<file path="src/rtl/ir_queue_pkg.sv">
// ---------------------------------------------------------------------------
// ir_queue_pkg
// Shared types for the instruction queue: the RV32I major-opcode enum and the
// decoded control packet delivered to the decode stage.
// ---------------------------------------------------------------------------
package ir_queue_pkg;

    // RV32I major opcodes (bits [6:0] of the instruction word)
    typedef enum logic [6:0] {
        op_lui   = 7'b0110111,
        op_auipc = 7'b0010111,
        op_jal   = 7'b1101111,
        op_jalr  = 7'b1100111,
        op_br    = 7'b1100011,
        op_load  = 7'b0000011,
        op_store = 7'b0100011,
        op_imm   = 7'b0010011,
        op_reg   = 7'b0110011,
        op_csr   = 7'b1110011
    } rv32i_opcode;

    // Decoded fields of one instruction word
    typedef struct packed {
        rv32i_opcode opcode;
        logic [2:0]  funct3;
        logic [6:0]  funct7;
        logic [4:0]  rs1;
        logic [4:0]  rs2;
        logic [4:0]  rd;
        logic [31:0] i_imm;
        logic [31:0] s_imm;
        logic [31:0] b_imm;
        logic [31:0] u_imm;
        logic [31:0] j_imm;
    } rv32i_ctrl_pkt_t;

endpackage

</file>
<file path="src/rtl/ir_queue_if.sv">
// ---------------------------------------------------------------------------
// ir_queue_if
// Fetch-side push channel and decode-side pop channel of the instruction
// queue.
//   in_valid/in_ready/in_instr/in_pc   : fetch -> queue
//   out_valid/out_ready                : queue -> decode handshake
//   out_ctrl/out_pc/out_illegal        : decoded head entry
// Handshake: a transfer happens on a posedge where valid and ready are both
// high; valid never depends on ready, and out_valid/in_ready depend only on
// registered occupancy (no combinational path from the other side).
// ---------------------------------------------------------------------------
interface ir_queue_if
    import ir_queue_pkg::*;
#(
    parameter int XLEN = 32
);
    logic            in_valid;
    logic            in_ready;
    logic [31:0]     in_instr;
    logic [XLEN-1:0] in_pc;
    logic            out_valid;
    logic            out_ready;
    rv32i_ctrl_pkt_t out_ctrl;
    logic [XLEN-1:0] out_pc;
    logic            out_illegal;

    // Fetch and decode stages (the environment around the queue)
    modport master (
        output in_valid, in_instr, in_pc, out_ready,
        input  in_ready, out_valid, out_ctrl, out_pc, out_illegal
    );

    // The queue itself
    modport slave (
        input  in_valid, in_instr, in_pc, out_ready,
        output in_ready, out_valid, out_ctrl, out_pc, out_illegal
    );
endinterface

</file>
<file path="src/rtl/ir_queue_decode.sv">
// ---------------------------------------------------------------------------
// ir_decode
// Purely combinational RV32I field extractor.
//   instr_i   : 32-bit instruction word
//   ctrl_o    : decoded fields and all immediate formats
//   illegal_o : opcode is not one of the rv32i_opcode values
// ---------------------------------------------------------------------------
module ir_decode
    import ir_queue_pkg::*;
(
    input  logic [31:0]     instr_i,
    output rv32i_ctrl_pkt_t ctrl_o,
    output logic            illegal_o
);
    always_comb begin
        ctrl_o        = '0;
        ctrl_o.opcode = rv32i_opcode'(instr_i[6:0]);
        ctrl_o.funct3 = instr_i[14:12];
        ctrl_o.funct7 = instr_i[31:25];
        ctrl_o.rs1    = instr_i[19:15];
        ctrl_o.rs2    = instr_i[24:20];
        ctrl_o.rd     = instr_i[11:7];
        ctrl_o.i_imm  = {{20{instr_i[31]}}, instr_i[31:20]};
        ctrl_o.s_imm  = {{20{instr_i[31]}}, instr_i[31:25], instr_i[11:7]};
        ctrl_o.b_imm  = {{19{instr_i[31]}}, instr_i[31], instr_i[7],
                         instr_i[30:25], instr_i[11:8], 1'b0};
        ctrl_o.u_imm  = {instr_i[31:12], 12'h000};
        ctrl_o.j_imm  = {{11{instr_i[31]}}, instr_i[31], instr_i[19:12],
                         instr_i[20], instr_i[30:21], 1'b0};
    end

    always_comb begin
        illegal_o = 1'b1;
        case (instr_i[6:0])
            op_lui, op_auipc, op_jal, op_jalr, op_br,
            op_load, op_store, op_imm, op_reg, op_csr: illegal_o = 1'b0;
            default:                                   illegal_o = 1'b1;
        endcase
    end
endmodule

</file>
<file path="src/rtl/ir_queue.sv">
// ---------------------------------------------------------------------------
// ir_queue
// DEPTH-entry instruction queue between fetch and decode, with the head entry
// decoded combinationally.
//   clk, rst_n : clock, synchronous active-low reset
//   flush      : drop every queued entry (redirect); beats push/pop
//   bus        : ir_queue_if.slave push/pop channels and decoded head
//   count      : current occupancy, 0..DEPTH
// ---------------------------------------------------------------------------
module ir_queue
    import ir_queue_pkg::*;
#(
    parameter int DEPTH = 4,
    parameter int XLEN  = 32
)(
    input  logic                     clk,
    input  logic                     rst_n,
    input  logic                     flush,
    ir_queue_if.slave                bus,
    output logic [$clog2(DEPTH):0]   count
);
    localparam int PTR_W = $clog2(DEPTH);
    localparam int CNT_W = PTR_W + 1;

    logic [31:0]     instr_q [DEPTH];
    logic [XLEN-1:0] pc_q    [DEPTH];
    logic [PTR_W-1:0] rd_ptr_q, rd_ptr_d;
    logic [PTR_W-1:0] wr_ptr_q, wr_ptr_d;
    logic [CNT_W-1:0] count_q,  count_d;

    logic            push, pop;
    rv32i_ctrl_pkt_t head_ctrl;
    logic            head_illegal;

    // Ready/valid come only from registered occupancy: a full queue refuses a
    // push even when the head is popped in the same cycle.
    assign bus.in_ready  = (count_q < CNT_W'(DEPTH));
    assign bus.out_valid = (count_q != '0);
    assign push = bus.in_valid  & bus.in_ready;
    assign pop  = bus.out_valid & bus.out_ready;

    always_comb begin
        rd_ptr_d = rd_ptr_q;
        wr_ptr_d = wr_ptr_q;
        count_d  = count_q;
        if (flush) begin
            rd_ptr_d = '0;
            wr_ptr_d = '0;
            count_d  = '0;
        end else begin
            if (push) wr_ptr_d = wr_ptr_q + PTR_W'(1);
            if (pop)  rd_ptr_d = rd_ptr_q + PTR_W'(1);
            count_d = count_q + CNT_W'(push) - CNT_W'(pop);
        end
    end

    always_ff @(posedge clk) begin
        if (!rst_n) begin
            rd_ptr_q <= '0;
            wr_ptr_q <= '0;
            count_q  <= '0;
            for (int i = 0; i < DEPTH; i++) begin
                instr_q[i] <= '0;
                pc_q[i]    <= '0;
            end
        end else begin
            rd_ptr_q <= rd_ptr_d;
            wr_ptr_q <= wr_ptr_d;
            count_q  <= count_d;
            if (push && !flush) begin
                instr_q[wr_ptr_q] <= bus.in_instr;
                pc_q[wr_ptr_q]    <= bus.in_pc;
            end
        end
    end

    ir_decode u_decode (
        .instr_i   (instr_q[rd_ptr_q]),
        .ctrl_o    (head_ctrl),
        .illegal_o (head_illegal)
    );

    // Head outputs are held at zero while the queue is empty.
    assign bus.out_ctrl    = bus.out_valid ? head_ctrl : '0;
    assign bus.out_pc      = bus.out_valid ? pc_q[rd_ptr_q] : '0;
    assign bus.out_illegal = bus.out_valid & head_illegal;
    assign count           = count_q;
endmodule

</file>
<file path="src/flat_wrapper.sv">
// flat-port wrapper written by rule: the top's interface ports become plain ports
module ir_queue_flat import ir_queue_pkg::*;
#(
    parameter int DEPTH = 4,
    parameter int XLEN  = 32
)
  (clk, rst_n, flush, count, bus_in_valid, bus_in_instr, bus_in_pc, bus_out_ready, bus_in_ready, bus_out_valid, bus_out_ctrl, bus_out_pc, bus_out_illegal);
  ir_queue_if #(.XLEN(XLEN)) bus_i ();
  input  logic clk;
  input  logic rst_n;
  input  logic flush;
  output logic [$clog2(DEPTH):0] count;
  input wire logic [$bits(bus_i.in_valid)-1:0] bus_in_valid;
  input wire logic [$bits(bus_i.in_instr)-1:0] bus_in_instr;
  input wire logic [$bits(bus_i.in_pc)-1:0] bus_in_pc;
  input wire logic [$bits(bus_i.out_ready)-1:0] bus_out_ready;
  output wire logic [$bits(bus_i.in_ready)-1:0] bus_in_ready;
  output wire logic [$bits(bus_i.out_valid)-1:0] bus_out_valid;
  output wire logic [$bits(bus_i.out_ctrl)-1:0] bus_out_ctrl;
  output wire logic [$bits(bus_i.out_pc)-1:0] bus_out_pc;
  output wire logic [$bits(bus_i.out_illegal)-1:0] bus_out_illegal;
  assign bus_i.in_valid = bus_in_valid;
  assign bus_i.in_instr = bus_in_instr;
  assign bus_i.in_pc = bus_in_pc;
  assign bus_i.out_ready = bus_out_ready;
  assign bus_in_ready = bus_i.in_ready;
  assign bus_out_valid = bus_i.out_valid;
  assign bus_out_ctrl = bus_i.out_ctrl;
  assign bus_out_pc = bus_i.out_pc;
  assign bus_out_illegal = bus_i.out_illegal;
  ir_queue #(.DEPTH(DEPTH), .XLEN(XLEN)) u_core (.clk(clk), .rst_n(rst_n), .flush(flush), .bus(bus_i), .count(count));
endmodule
</file>
<file path="config.mk">
export PLATFORM = ihp-sg13g2
export DESIGN_NAME = ir_queue_flat
export DESIGN_NICKNAME = d
export VERILOG_FILES = /design/src/rtl/ir_queue_pkg.sv /design/src/rtl/ir_queue_if.sv /design/src/rtl/ir_queue_decode.sv /design/src/rtl/ir_queue.sv /design/src/flat_wrapper.sv
export SDC_FILE = /design/constraint.sdc
export NUM_CORES = 1
export LEC_CHECK = 0
export BUFFER_PORTS_ARGS = -buffer_cell sg13g2_buf_2
export CORE_MARGIN = 22
export CORE_UTILIZATION = 50
export DETAILED_ROUTE_END_ITERATION = 10
export PLACE_DENSITY = 0.74
export SLEW_MARGIN = 20
export SYNTH_ARGS = -nofsm -noshare
export SYNTH_HDL_FRONTEND = slang
export SYNTH_SLANG_ARGS = --single-unit
</file>
<file path="constraint.sdc">
create_clock -name clk -period 3 [get_ports clk]
set_input_delay 0.45 -clock clk [delete_from_list [all_inputs] [get_ports clk]]
set_output_delay 0.45 -clock clk [all_outputs]
set_load 0.01 [all_outputs]
</file>
<file path="ihp-sg13g2_excerpts/config.mk">
# From ihp-sg13g2/config.mk (excerpt)
# A value set with ?= is a default, which the design's own settings replace.
export DONT_USE_CELLS += \
sg13g2_lgcp_1 \
sg13g2_sighold \
sg13g2_slgcp_1 \
sg13g2_dfrbp_2
export IO_PLACER_V ?= Metal2
export IO_PLACER_H ?= Metal3
export CORE_MARGIN ?= 17.5
export PLACE_DENSITY ?= 0.65
export MIN_ROUTING_LAYER    ?= Metal2
export MAX_ROUTING_LAYER    ?= Metal5
</file>
<file path="ihp-sg13g2_excerpts/tech.lef">
# From ihp-sg13g2/lef/sg13g2_tech.lef (excerpt)
LAYER Metal2
  TYPE ROUTING ;
  DIRECTION VERTICAL ;
  PITCH 0.48 ;
  WIDTH 0.20 ;
END Metal2
LAYER Metal3
  TYPE ROUTING ;
  DIRECTION HORIZONTAL ;
  PITCH 0.42 ;
  WIDTH 0.20 ;
END Metal3
LAYER Metal4
  TYPE ROUTING ;
  DIRECTION VERTICAL ;
  PITCH 0.48 ;
  WIDTH 0.20 ;
END Metal4
LAYER Metal5
  TYPE ROUTING ;
  DIRECTION HORIZONTAL ;
  PITCH 0.42 ;
  WIDTH 0.20 ;
END Metal5
# From ihp-sg13g2/lef/sg13g2_stdcell.lef (excerpt)
SITE CoreSite
  CLASS CORE ;
  SIZE 0.48 BY 3.78 ;
END CoreSite
</file>
<file path="ihp-sg13g2_excerpts/setRC.tcl">
# From ihp-sg13g2/setRC.tcl (excerpt)
# Resistance in kohm and capacitance in pF, per um of wire. Final timing uses extracted values instead.
set_layer_rc -layer Metal2 -resistance 2.53519E-03 -capacitance 1.69121E-04
set_layer_rc -layer Metal3 -resistance 1.54329E-03 -capacitance 1.82832E-04
set_layer_rc -layer Metal4 -resistance 6.31424E-04 -capacitance 1.66454E-04
set_layer_rc -layer Metal5 -resistance 6.84051E-04 -capacitance 8.57431E-05
set_wire_rc -signal -resistance 2.07259E-03 -capacitance 1.73072E-04
set_wire_rc -clock -resistance 2.48603E-03 -capacitance 1.44812E-04
</file>
<file path="ihp-sg13g2_excerpts/cells.lib">
/* Excerpt of the cell library that the flow read, with its values unchanged. Cells: for some kinds
   of gate, the type with the most total area after synthesis. It also covers part of the worst
   setup path after synthesis. Some of that path's arcs have their delay table, with only the index
   points near the path's slews and loads. Where several tables fit an arc's edges, the slowest sets
   its delay; tables that set no delay on this path are left out. Further tables are examples, with
   their first few index points only. Other cells, attributes and tables are omitted. */
/* ihp-sg13g2/lib/sg13g2_stdcell_typ_1p20V_25C.lib */
library (sg13g2_stdcell_typ_1p20V_25C) {
  delay_model : table_lookup;
  capacitive_load_unit (1,pf);
  leakage_power_unit : "1pW";
  time_unit : "1ns";
  voltage_unit : "1V";
  nom_temperature : 25;
  nom_voltage : 1.2;
  operating_conditions (sg13g2_stdcell_typ_1p20V_25C) {
    process : 1;
    temperature : 25;
    voltage : 1.2;
  }
  power_lut_template (POWER_7x7ds1) {
    variable_1 : input_transition_time;
    variable_2 : total_output_net_capacitance;
  }
  lu_table_template (TIMING_DELAY_7x7ds1) {
    variable_1 : input_net_transition;
    variable_2 : total_output_net_capacitance;
  }
  power_lut_template (passive_POWER_7x1ds1) {
    variable_1 : input_transition_time;
  }
  cell (sg13g2_and2_1) {
    area : 9.072;
    pin (X) {
      direction : "output";
      function : "(A*B)";
      max_capacitance : 0.3;
      timing () {
        related_pin : "B";
        timing_sense : positive_unate;
        timing_type : combinational;
        cell_rise (TIMING_DELAY_7x7ds1) {
          index_1 ("0.0186, 0.0966");
          index_2 ("0.18, 0.3");
          values ( \
            "0.573992, 0.906072", \
            "0.60576, 0.938076" \
          );
        }
      }
    }
    pin (A) {
      direction : "input";
      capacitance : 0.00254256;
    }
    pin (B) {
      direction : "input";
      capacitance : 0.00253612;
    }
  }
  cell (sg13g2_buf_1) {
    area : 7.2576;
    pin (X) {
      direction : "output";
      function : "A";
      max_capacitance : 0.3;
      timing () {
        related_pin : "A";
        timing_sense : positive_unate;
        timing_type : combinational;
        cell_rise (TIMING_DELAY_7x7ds1) {
          index_1 ("0.6408, 1.263");
          index_2 ("0.001, 0.0234, 0.039");
          values ( \
            "0.172056, 0.249008, 0.292117", \
            "0.224761, 0.315172, 0.358203" \
          );
        }
      }
    }
    pin (A) {
      direction : "input";
      capacitance : 0.00226339;
    }
  }
  cell (sg13g2_dfrbpq_1) {
    area : 48.9888;
    cell_leakage_power : 510.516;
    pin (Q) {
      direction : "output";
      function : "IQ";
      max_capacitance : 0.3;
      timing () {
        related_pin : "CLK";
        timing_sense : non_unate;
        timing_type : rising_edge;
        cell_rise (TIMING_DELAY_7x7ds1) {
          index_1 ("0.0186, 0.0966");
          index_2 ("0.001, 0.0234, 0.039");
          values ( \
            "0.156312, 0.221556, 0.264872", \
            "0.193883, 0.259702, 0.303134" \
          );
        }
      }
    }
    pin (CLK) {
      direction : "input";
      capacitance : 0.00276968;
      internal_power () {
        rise_power (passive_POWER_7x1ds1) {
          index_1 ("0.0186, 0.0966, 0.174");
          values ( \
            "0.0110468, 0.0106605, 0.0106869" \
          );
        }
      }
    }
    pin (D) {
      direction : "input";
      capacitance : 0.00141962;
    }
    pin (RESET_B) {
      direction : "input";
      capacitance : 0.00508666;
    }
    ff (IQ,IQN) {
      clear : "RESET_B'";
      clocked_on : "CLK";
      next_state : "D";
    }
  }
  cell (sg13g2_mux4_1) {
    area : 38.1024;
    cell_leakage_power : 464.975;
    pin (X) {
      direction : "output";
      function : "(A0*(!S0*!S1))+(A1*(S0*!S1))+(A2*(!S0*S1))+(A3*(S0*S1))";
      max_capacitance : 0.3;
      timing () {
        related_pin : "S0";
        timing_sense : positive_unate;
        timing_type : combinational;
        when : "(!A2 * A3 * S1)";
        cell_rise (TIMING_DELAY_7x7ds1) {
          index_1 ("0.0186, 0.0966");
          index_2 ("0.001, 0.0234");
          values ( \
            "0.120473, 0.201212", \
            "0.158619, 0.239544" \
          );
        }
      }
      internal_power () {
        related_pin : "S1";
        rise_power (POWER_7x7ds1) {
          index_1 ("0.0186, 0.0966");
          index_2 ("0.001, 0.0234");
          values ( \
            "0.00743647, 0.00773567", \
            "0.00772987, 0.00809227" \
          );
        }
      }
    }
    pin (A0) {
      direction : "input";
      capacitance : 0.0027824;
    }
    pin (A1) {
      direction : "input";
      capacitance : 0.00275974;
    }
    pin (A2) {
      direction : "input";
      capacitance : 0.00278105;
    }
    pin (A3) {
      direction : "input";
      capacitance : 0.00284281;
    }
    pin (S0) {
      direction : "input";
      capacitance : 0.00824878;
    }
    pin (S1) {
      direction : "input";
      capacitance : 0.00501805;
    }
  }
  cell (sg13g2_nand2_1) {
    area : 7.2576;
    cell_leakage_power : 81.2456;
    pin (Y) {
      direction : "output";
      function : "!(A*B)";
      max_capacitance : 0.3;
    }
    pin (A) {
      direction : "input";
      capacitance : 0.00288593;
    }
    pin (B) {
      direction : "input";
      capacitance : 0.00297812;
    }
  }
}
</file>
After elaboration in Yosys (flattened, before gate mapping)
Memory sizes are Yosys's and may differ from the RTL's. A register that Yosys moved wholly into a read port is not among the register bits.
Cells that the tools add are included.
Word-level totals
  register bits: 7
  latch bits: 0
  bits in writable memories: 256
  ROM bits: 0
  input port bits: 69
  output and inout bits: 230
  word-level logic and storage cells: 48
  memories kept: 2
Memory list
  u_core.instr_q: depth 4, bits a word 32, read ports 1, clocked after Yosys merged registers in 1, wr ports 4, RTL line ir_queue.sv:25  | logic [31:0] instr_q [DEPTH];
  u_core.pc_q: depth 4, bits a word 32, read ports 1, clocked after Yosys merged registers in 1, wr ports 4, RTL line ir_queue.sv:26  | logic [XLEN-1:0] pc_q [DEPTH];
Cells by class
  $add $sub $neg: 4
  multipliers: 0
  divide/modulo/power cells: 0
  order comparisons: 1
  equality and inequality tests: 10
  shift-type cells: 0
  mux-type cells: 17
  bitwise logic cells: 4
  reduce and logical (&&, ||, !) cells: 7
Operators with widths (number)
  $mux W192: 1
  $mux W32: 3
  $reduce_or A32 Y1: 2
  $eq A7 B7 Y1 const B: 4
  $eq A7 B6 Y1 const B: 3
  $eq A7 B5 Y1 const B: 2
  $mux W2: 6
  $reduce_or A10 Y1: 1
  $eq A7 B2 Y1 const B: 1
  $mux W1: 7
  $add A2 B1 Y2 const B: 2
  $add A3 B1 Y3: 1
  $and A1 B1 Y1: 3
  $lt A3 B3 Y1 const B: 1
  $reduce_bool A3 Y1: 1
  $sub A3 B1 Y3: 1
  $reduce_or A2 Y1: 1
  $logic_and A1 B1 Y1: 1
  $logic_not A1 Y1: 1
  $not A1 Y1: 1

Longest topological paths before layout
  depth after elaboration: 8
  mapped depth: 11
  depth with buffers taken out: 6

Hierarchy
Synthesis repeated with hierarchy kept, for this count alone.
Second synthesis, totals
  cells, all modules: 1481
  area total of the unflattened synthesis: 27684.0 um^2
By module, submodules not included
  ir_queue: times used 1, cells each 1281, area each 26214.4 um^2, seq. area each 12982.0 um^2
  ir_decode: times used 1, cells each 200, area each 1469.6 um^2, seq. area each 0.0 um^2

Least setup slack after synthesis
No wires, ideal clock.
  path type: register -> output
  start: reg with a tool-made name
  end: out bus_out_ctrl[107]
  arrival time: 1557 ps
  data required time: 2550 ps
  setup slack: 993 ps
  stages on the path, launching flop included: 7
  buffers on the path: 4
  cells stage by stage: dfrbpq_1 buf_4 buf_4 buf_8 mux4_1 and2_1 buf_1
RTL lines
  end, declared: RTL line flat_wrapper.sv:19  | output wire logic [$bits(bus_i.out_ctrl)-1:0] bus_out_ctrl;

Worst setup path after layout
  start: reg u_core.count_q[1], in the netlist u_core.count[1]
  end: out bus_out_ctrl[82]
Between the ends
  longest elaborated chain between the ends: 2
RTL lines
  start, declared: RTL line ir_queue.sv:29  | logic [CNT_W-1:0] count_q, count_d;
  start signal, assigned: RTL line ir_queue.sv:69  | count_q <= count_d;
  $reduce_bool A3 Y1: RTL line ir_queue.sv:38  | assign bus.out_valid = (count_q != '0);
  $mux W192: RTL line ir_queue.sv:84  | assign bus.out_ctrl = bus.out_valid ? head_ctrl : '0;
No other way between the ends.

The excerpt's cells in the synthesized netlist
Instances and area
  dfrbpq_1: number 265, area 12982.0 um^2
  mux4_1: number 64, area 2438.6 um^2
  nand2_1: number 334, area 2424.0 um^2
  buf_1: number 185, area 1342.7 um^2
  and2_1: number 128, area 1161.2 um^2
  other types (25): number 439, area 5791.5 um^2
  total: number 1415, area 26140.0 um^2

Worst setup path after synthesis, arc by arc
No wires, ideal clock.
Start of the path
  path type: register -> output
  launch clock arrival: 0.0000 ns
Arc by arc
  dfrbpq_1: arc CLK -> Q, edge in and out rise -> rise, input slew 0.0000 ns, load 0.0039 pF, arc delay 0.1557 ns
  buf_4: arc A -> X, edge in and out rise -> rise, input slew 0.0281 ns, load 0.0708 pF, arc delay 0.1331 ns
  buf_4: arc A -> X, edge in and out rise -> rise, input slew 0.0855 ns, load 0.0961 pF, arc delay 0.1850 ns
  buf_8: arc A -> X, edge in and out rise -> rise, input slew 0.1098 ns, load 0.0983 pF, arc delay 0.1367 ns
  mux4_1: arc S0 -> X, edge in and out rise -> rise, input slew 0.0640 ns, load 0.0026 pF, arc delay 0.1484 ns
  and2_1: arc B -> X, edge in and out rise -> rise, input slew 0.0338 ns, load 0.1820 pF, arc delay 0.5856 ns
  buf_1: arc A -> X, edge in and out rise -> rise, input slew 0.7424 ns, load 0.0100 pF, arc delay 0.2125 ns
At the end point
  arrival time: 1.5570 ns
  data required time: 2.5500 ns
  setup slack: 0.9930 ns

==> impl_metrics.env <==
export IMPL_ios=299
export IMPL_fmax_ghz=0.3637
export IMPL_crit_arrival_ns=2.30
export IMPL_critPathCaptureType="output pin"
export IMPL_power_frac_comb_pct=4.8
export IMPL_dieHeight_um=272.7
export IMPL_intPower_uw=7285
export IMPL_layout_common_cells="334 x nand2_1, 292 x buf_2, 265 x tiehi, 264 x dfrbpq_1, 195 x o21ai_1"
export IMPL_hpwl_um=40780
export IMPL_finalHoldViolCount=0
export IMPL_synth_top_area_share_pct=49.66
export IMPL_synthesis_instances=1415
export IMPL_drive_gt1_share_pct=21.32
export IMPL_synth_area_um2=26140
export IMPL_cts_root_buf="buf_8"
export IMPL_start_util_pct=50.44
export IMPL_min_period_ns=2.749
export IMPL_ant_nets=0
export IMPL_htreeDepth=3
export IMPL_nNetsFinal=1981
export IMPL_cts_buffer_depth=3
export IMPL_setup_viol_count_final=0
export IMPL_yosysWarnings=1
export IMPL_grt_setup_unrepaired="no"
export IMPL_portBuffers=284
export IMPL_gp_congestion=0.5449
export IMPL_antenna_found_initial=0
export IMPL_drv_fanout=0
export IMPL_wirelength_um=51040
export IMPL_vdd_ir_drop_max_v=0.007777
export IMPL_drcViolationCount=0
export IMPL_finalSetupTns_ns=0
export IMPL_status="finished clean"
export IMPL_n_tap_cell=0
export IMPL_synth_cell_types=30
export IMPL_crit_slowest_cell="dfrbpq_1"
export IMPL_avgRoutedWirePerCell_um=26.61
export IMPL_ys_ff_latch=265
export IMPL_firstDrtPassIters=4
export IMPL_power_density_nw_per_um2=280.2
export IMPL_clockPowerShare_pct=38.0
export IMPL_drv_slew=0
export IMPL_slew_headroom_pct=83.33
export IMPL_synth_avg_cell_area_um2=18.47
export IMPL_num_antenna_cells=0
export IMPL_area_growth_syn_to_layout_pct=17.89
export IMPL_fin_crit_sh_pct=91.64
export IMPL_netSwitchingFraction_pct=15.61
export IMPL_maxCapViolCount=0
export IMPL_grt_first_pass_wirelength_um=77040
export IMPL_cts_tree="built"
export IMPL_grt_start_max_net_pins=9
export IMPL_p_switching_uw=1348
export IMPL_critPathBufInv=11
export IMPL_crit_path_max_incr_delay_ns=0.26
export IMPL_cp_start_kind="flop"
export IMPL_crit_fanout=8
export IMPL_fillerInstances=2672
export IMPL_viasPerCell=5.317
export IMPL_clk_latency_ns=0.31
export IMPL_clk_pin_slew_ns=0.03
export IMPL_fin_util_pct=59.47
export IMPL_worst_slew_pin_slew_ns=0.4180
export IMPL_cp_required_ns=2.55
export IMPL_clock_sinks=265
export IMPL_min_path_type="reg2reg"
export IMPL_crit_type="reg2out"
export IMPL_synth_largest_area_cell="dfrbpq_1"
export IMPL_grt_pass1_vias=10760
export IMPL_path_cells="nor3_1 -> inv_2 -> and2_2 -> buf_4 -> buf_4 -> buf_1 -> buf_2 -> buf_1 -> buf_2 -> buf_1 -> buf_2 -> buf_2 -> buf_2"
export IMPL_die_x_um=272.7
export IMPL_p_leak_uw=1.496
export IMPL_drt_iter0_markers=619
export IMPL_ff_latch_area_um2=12980
export IMPL_synthTopCellsByArea="dfrbpq_1 50%, mux4_1 9.3%, nand2_1 9.3%"
export IMPL_fp_coreArea_um2=51820
export IMPL_overflow=0
export IMPL_multi_input_area_um2=9961
export IMPL_path_delay_family="buffers and inverters"
export IMPL_cts_made_buffers=43
export IMPL_die_area_um2=74340
export IMPL_cp_common_cell="buf_2"
export IMPL_layout_commonest_cell="nand2_1"
export IMPL_synth_seq_area_share_pct=49.66
export IMPL_dr_total_vias=10200
export IMPL_num_rows=60
export IMPL_seqPwrFrac_pct=57.2
export IMPL_grt_util_all_layers_pct=8.796
export IMPL_skew_ns=0.005957
metal layers:
layer   vias to the layer above  share of wire, %  GRT usage, %  routed length [um]
Metal3                      115                40         13.14               20380
Metal1                     5541                 -             -                   -
Metal4                        2               1.2       0.03530                 605
Metal2                     4540                59         23.10               30010
Metal5                        -             0.074             0                  38
registers in the layout, summed over array words and instances, names as in the netlist, named ones only:
| name | cells |
|---|---|
| u_core.instr_q | 128 |
| u_core.wr_ptr_q | 2 |
| u_core.pc_q | 128 |
| u_core.count | 3 |
| u_core.rd_ptr_q | 2 |
worst min-delay path, delay by kind of cell (launching register included):
| kind | cells | cell delay (ns) |
|---|---|---|
| flops | 1 | 0.18 |
| compound gates | 1 | 0.05 |
| simple gates | 1 | 0.04 |
synthesized netlist by cell type (all sizes together):
cell type and number:
mux4 64, tielo 1, xnor2 4, inv 4, xor2 1, nor2 9
dfrbpq 265, a21o 1, buf 266, a22oi 1, nand2 391, and3 1
and2 129, a221oi 1, tiehi 1, nand2b 5, nor2b 3, a21oi 4
mux2 65, o21ai 195, nand3 1, nor3 3
power by group through the flow:
| stage | combinational, uW | sequential (uW) | clock [uW] |
|---|---|---|---|
| 2_1_floorplan | 314 | 4960 | 0 |
| 3_3_place_gp | 397 | 4980 | 0 |
| 3_5_place_dp | 406 | 4980 | 0 |
| 4_1_cts | 408 | 4940 | 3310 |
| 5_1_grt | 455 | 4950 | 3430 |
| 6_report | 413 | 4940 | 3280 |
layout make-up:
type	count	area share, %
flip-flops and latches	265	42.13
multi-input cells	878	32.32
clock buffers	50	6.724
tie cells	279	6.571
clock inverters	1	0.01766
inverters	4	0.07654
repair buffers	441	12.15
per-stage QoR:
| stage | hold WS, ns | power, uW | cells | cell area (um2) | setup WS [ns] |
|---|---|---|---|---|---|
| 2_1_floorplan | 0.2766 | 5279 | 1692 | 28150 | 0.9930 |
| 3_3_place_gp | 0.2862 | 5374 | 1867 | 28730 | 0.4332 |
| 3_5_place_dp | 0.2907 | 5385 | 1867 | 28730 | 0.2786 |
| 4_1_cts | 0.2920 | 8658 | 1918 | 30810 | 0.04031 |
| 5_1_grt | 0.2904 | 8831 | 1918 | 30820 | 0.02810 |
| 6_report | 0.2975 | 8635 | 1918 | 30820 | 0.2507 |
cells by family after synthesis:
kind of cell	count (synthesis)	share of synthesized area [%]
compound gates	202	7.052
buf+inv	270	12.18
other cells	2	0.05553
xor+xnor	5	0.2776
mux	129	13.84
simple gates	542	16.93
flops	265	49.66
worst paths after layout:
path                            to  depth (start not counted)  slack [ns]            startpoint
min reg2reg   u_core.instr_q[1][2]                          2        0.30  u_core.instr_q[1][2]
min           u_core.instr_q[1][2]                          2        0.30  u_core.instr_q[1][2]
max               bus_out_ctrl[82]                         13        0.25       u_core.count[1]
max reg2reg  u_core.instr_q[1][26]                          9        0.98       u_core.count[2]
what timing repair did:
item | CTS | global route
pin swaps | 0 | 0
setup endpoints to repair | 8 | 8
hold buffers | 0 | 0
gates resized for setup | 3 | 4
setup buffers | 0 | 0
(Power assumes the default switching activity.)
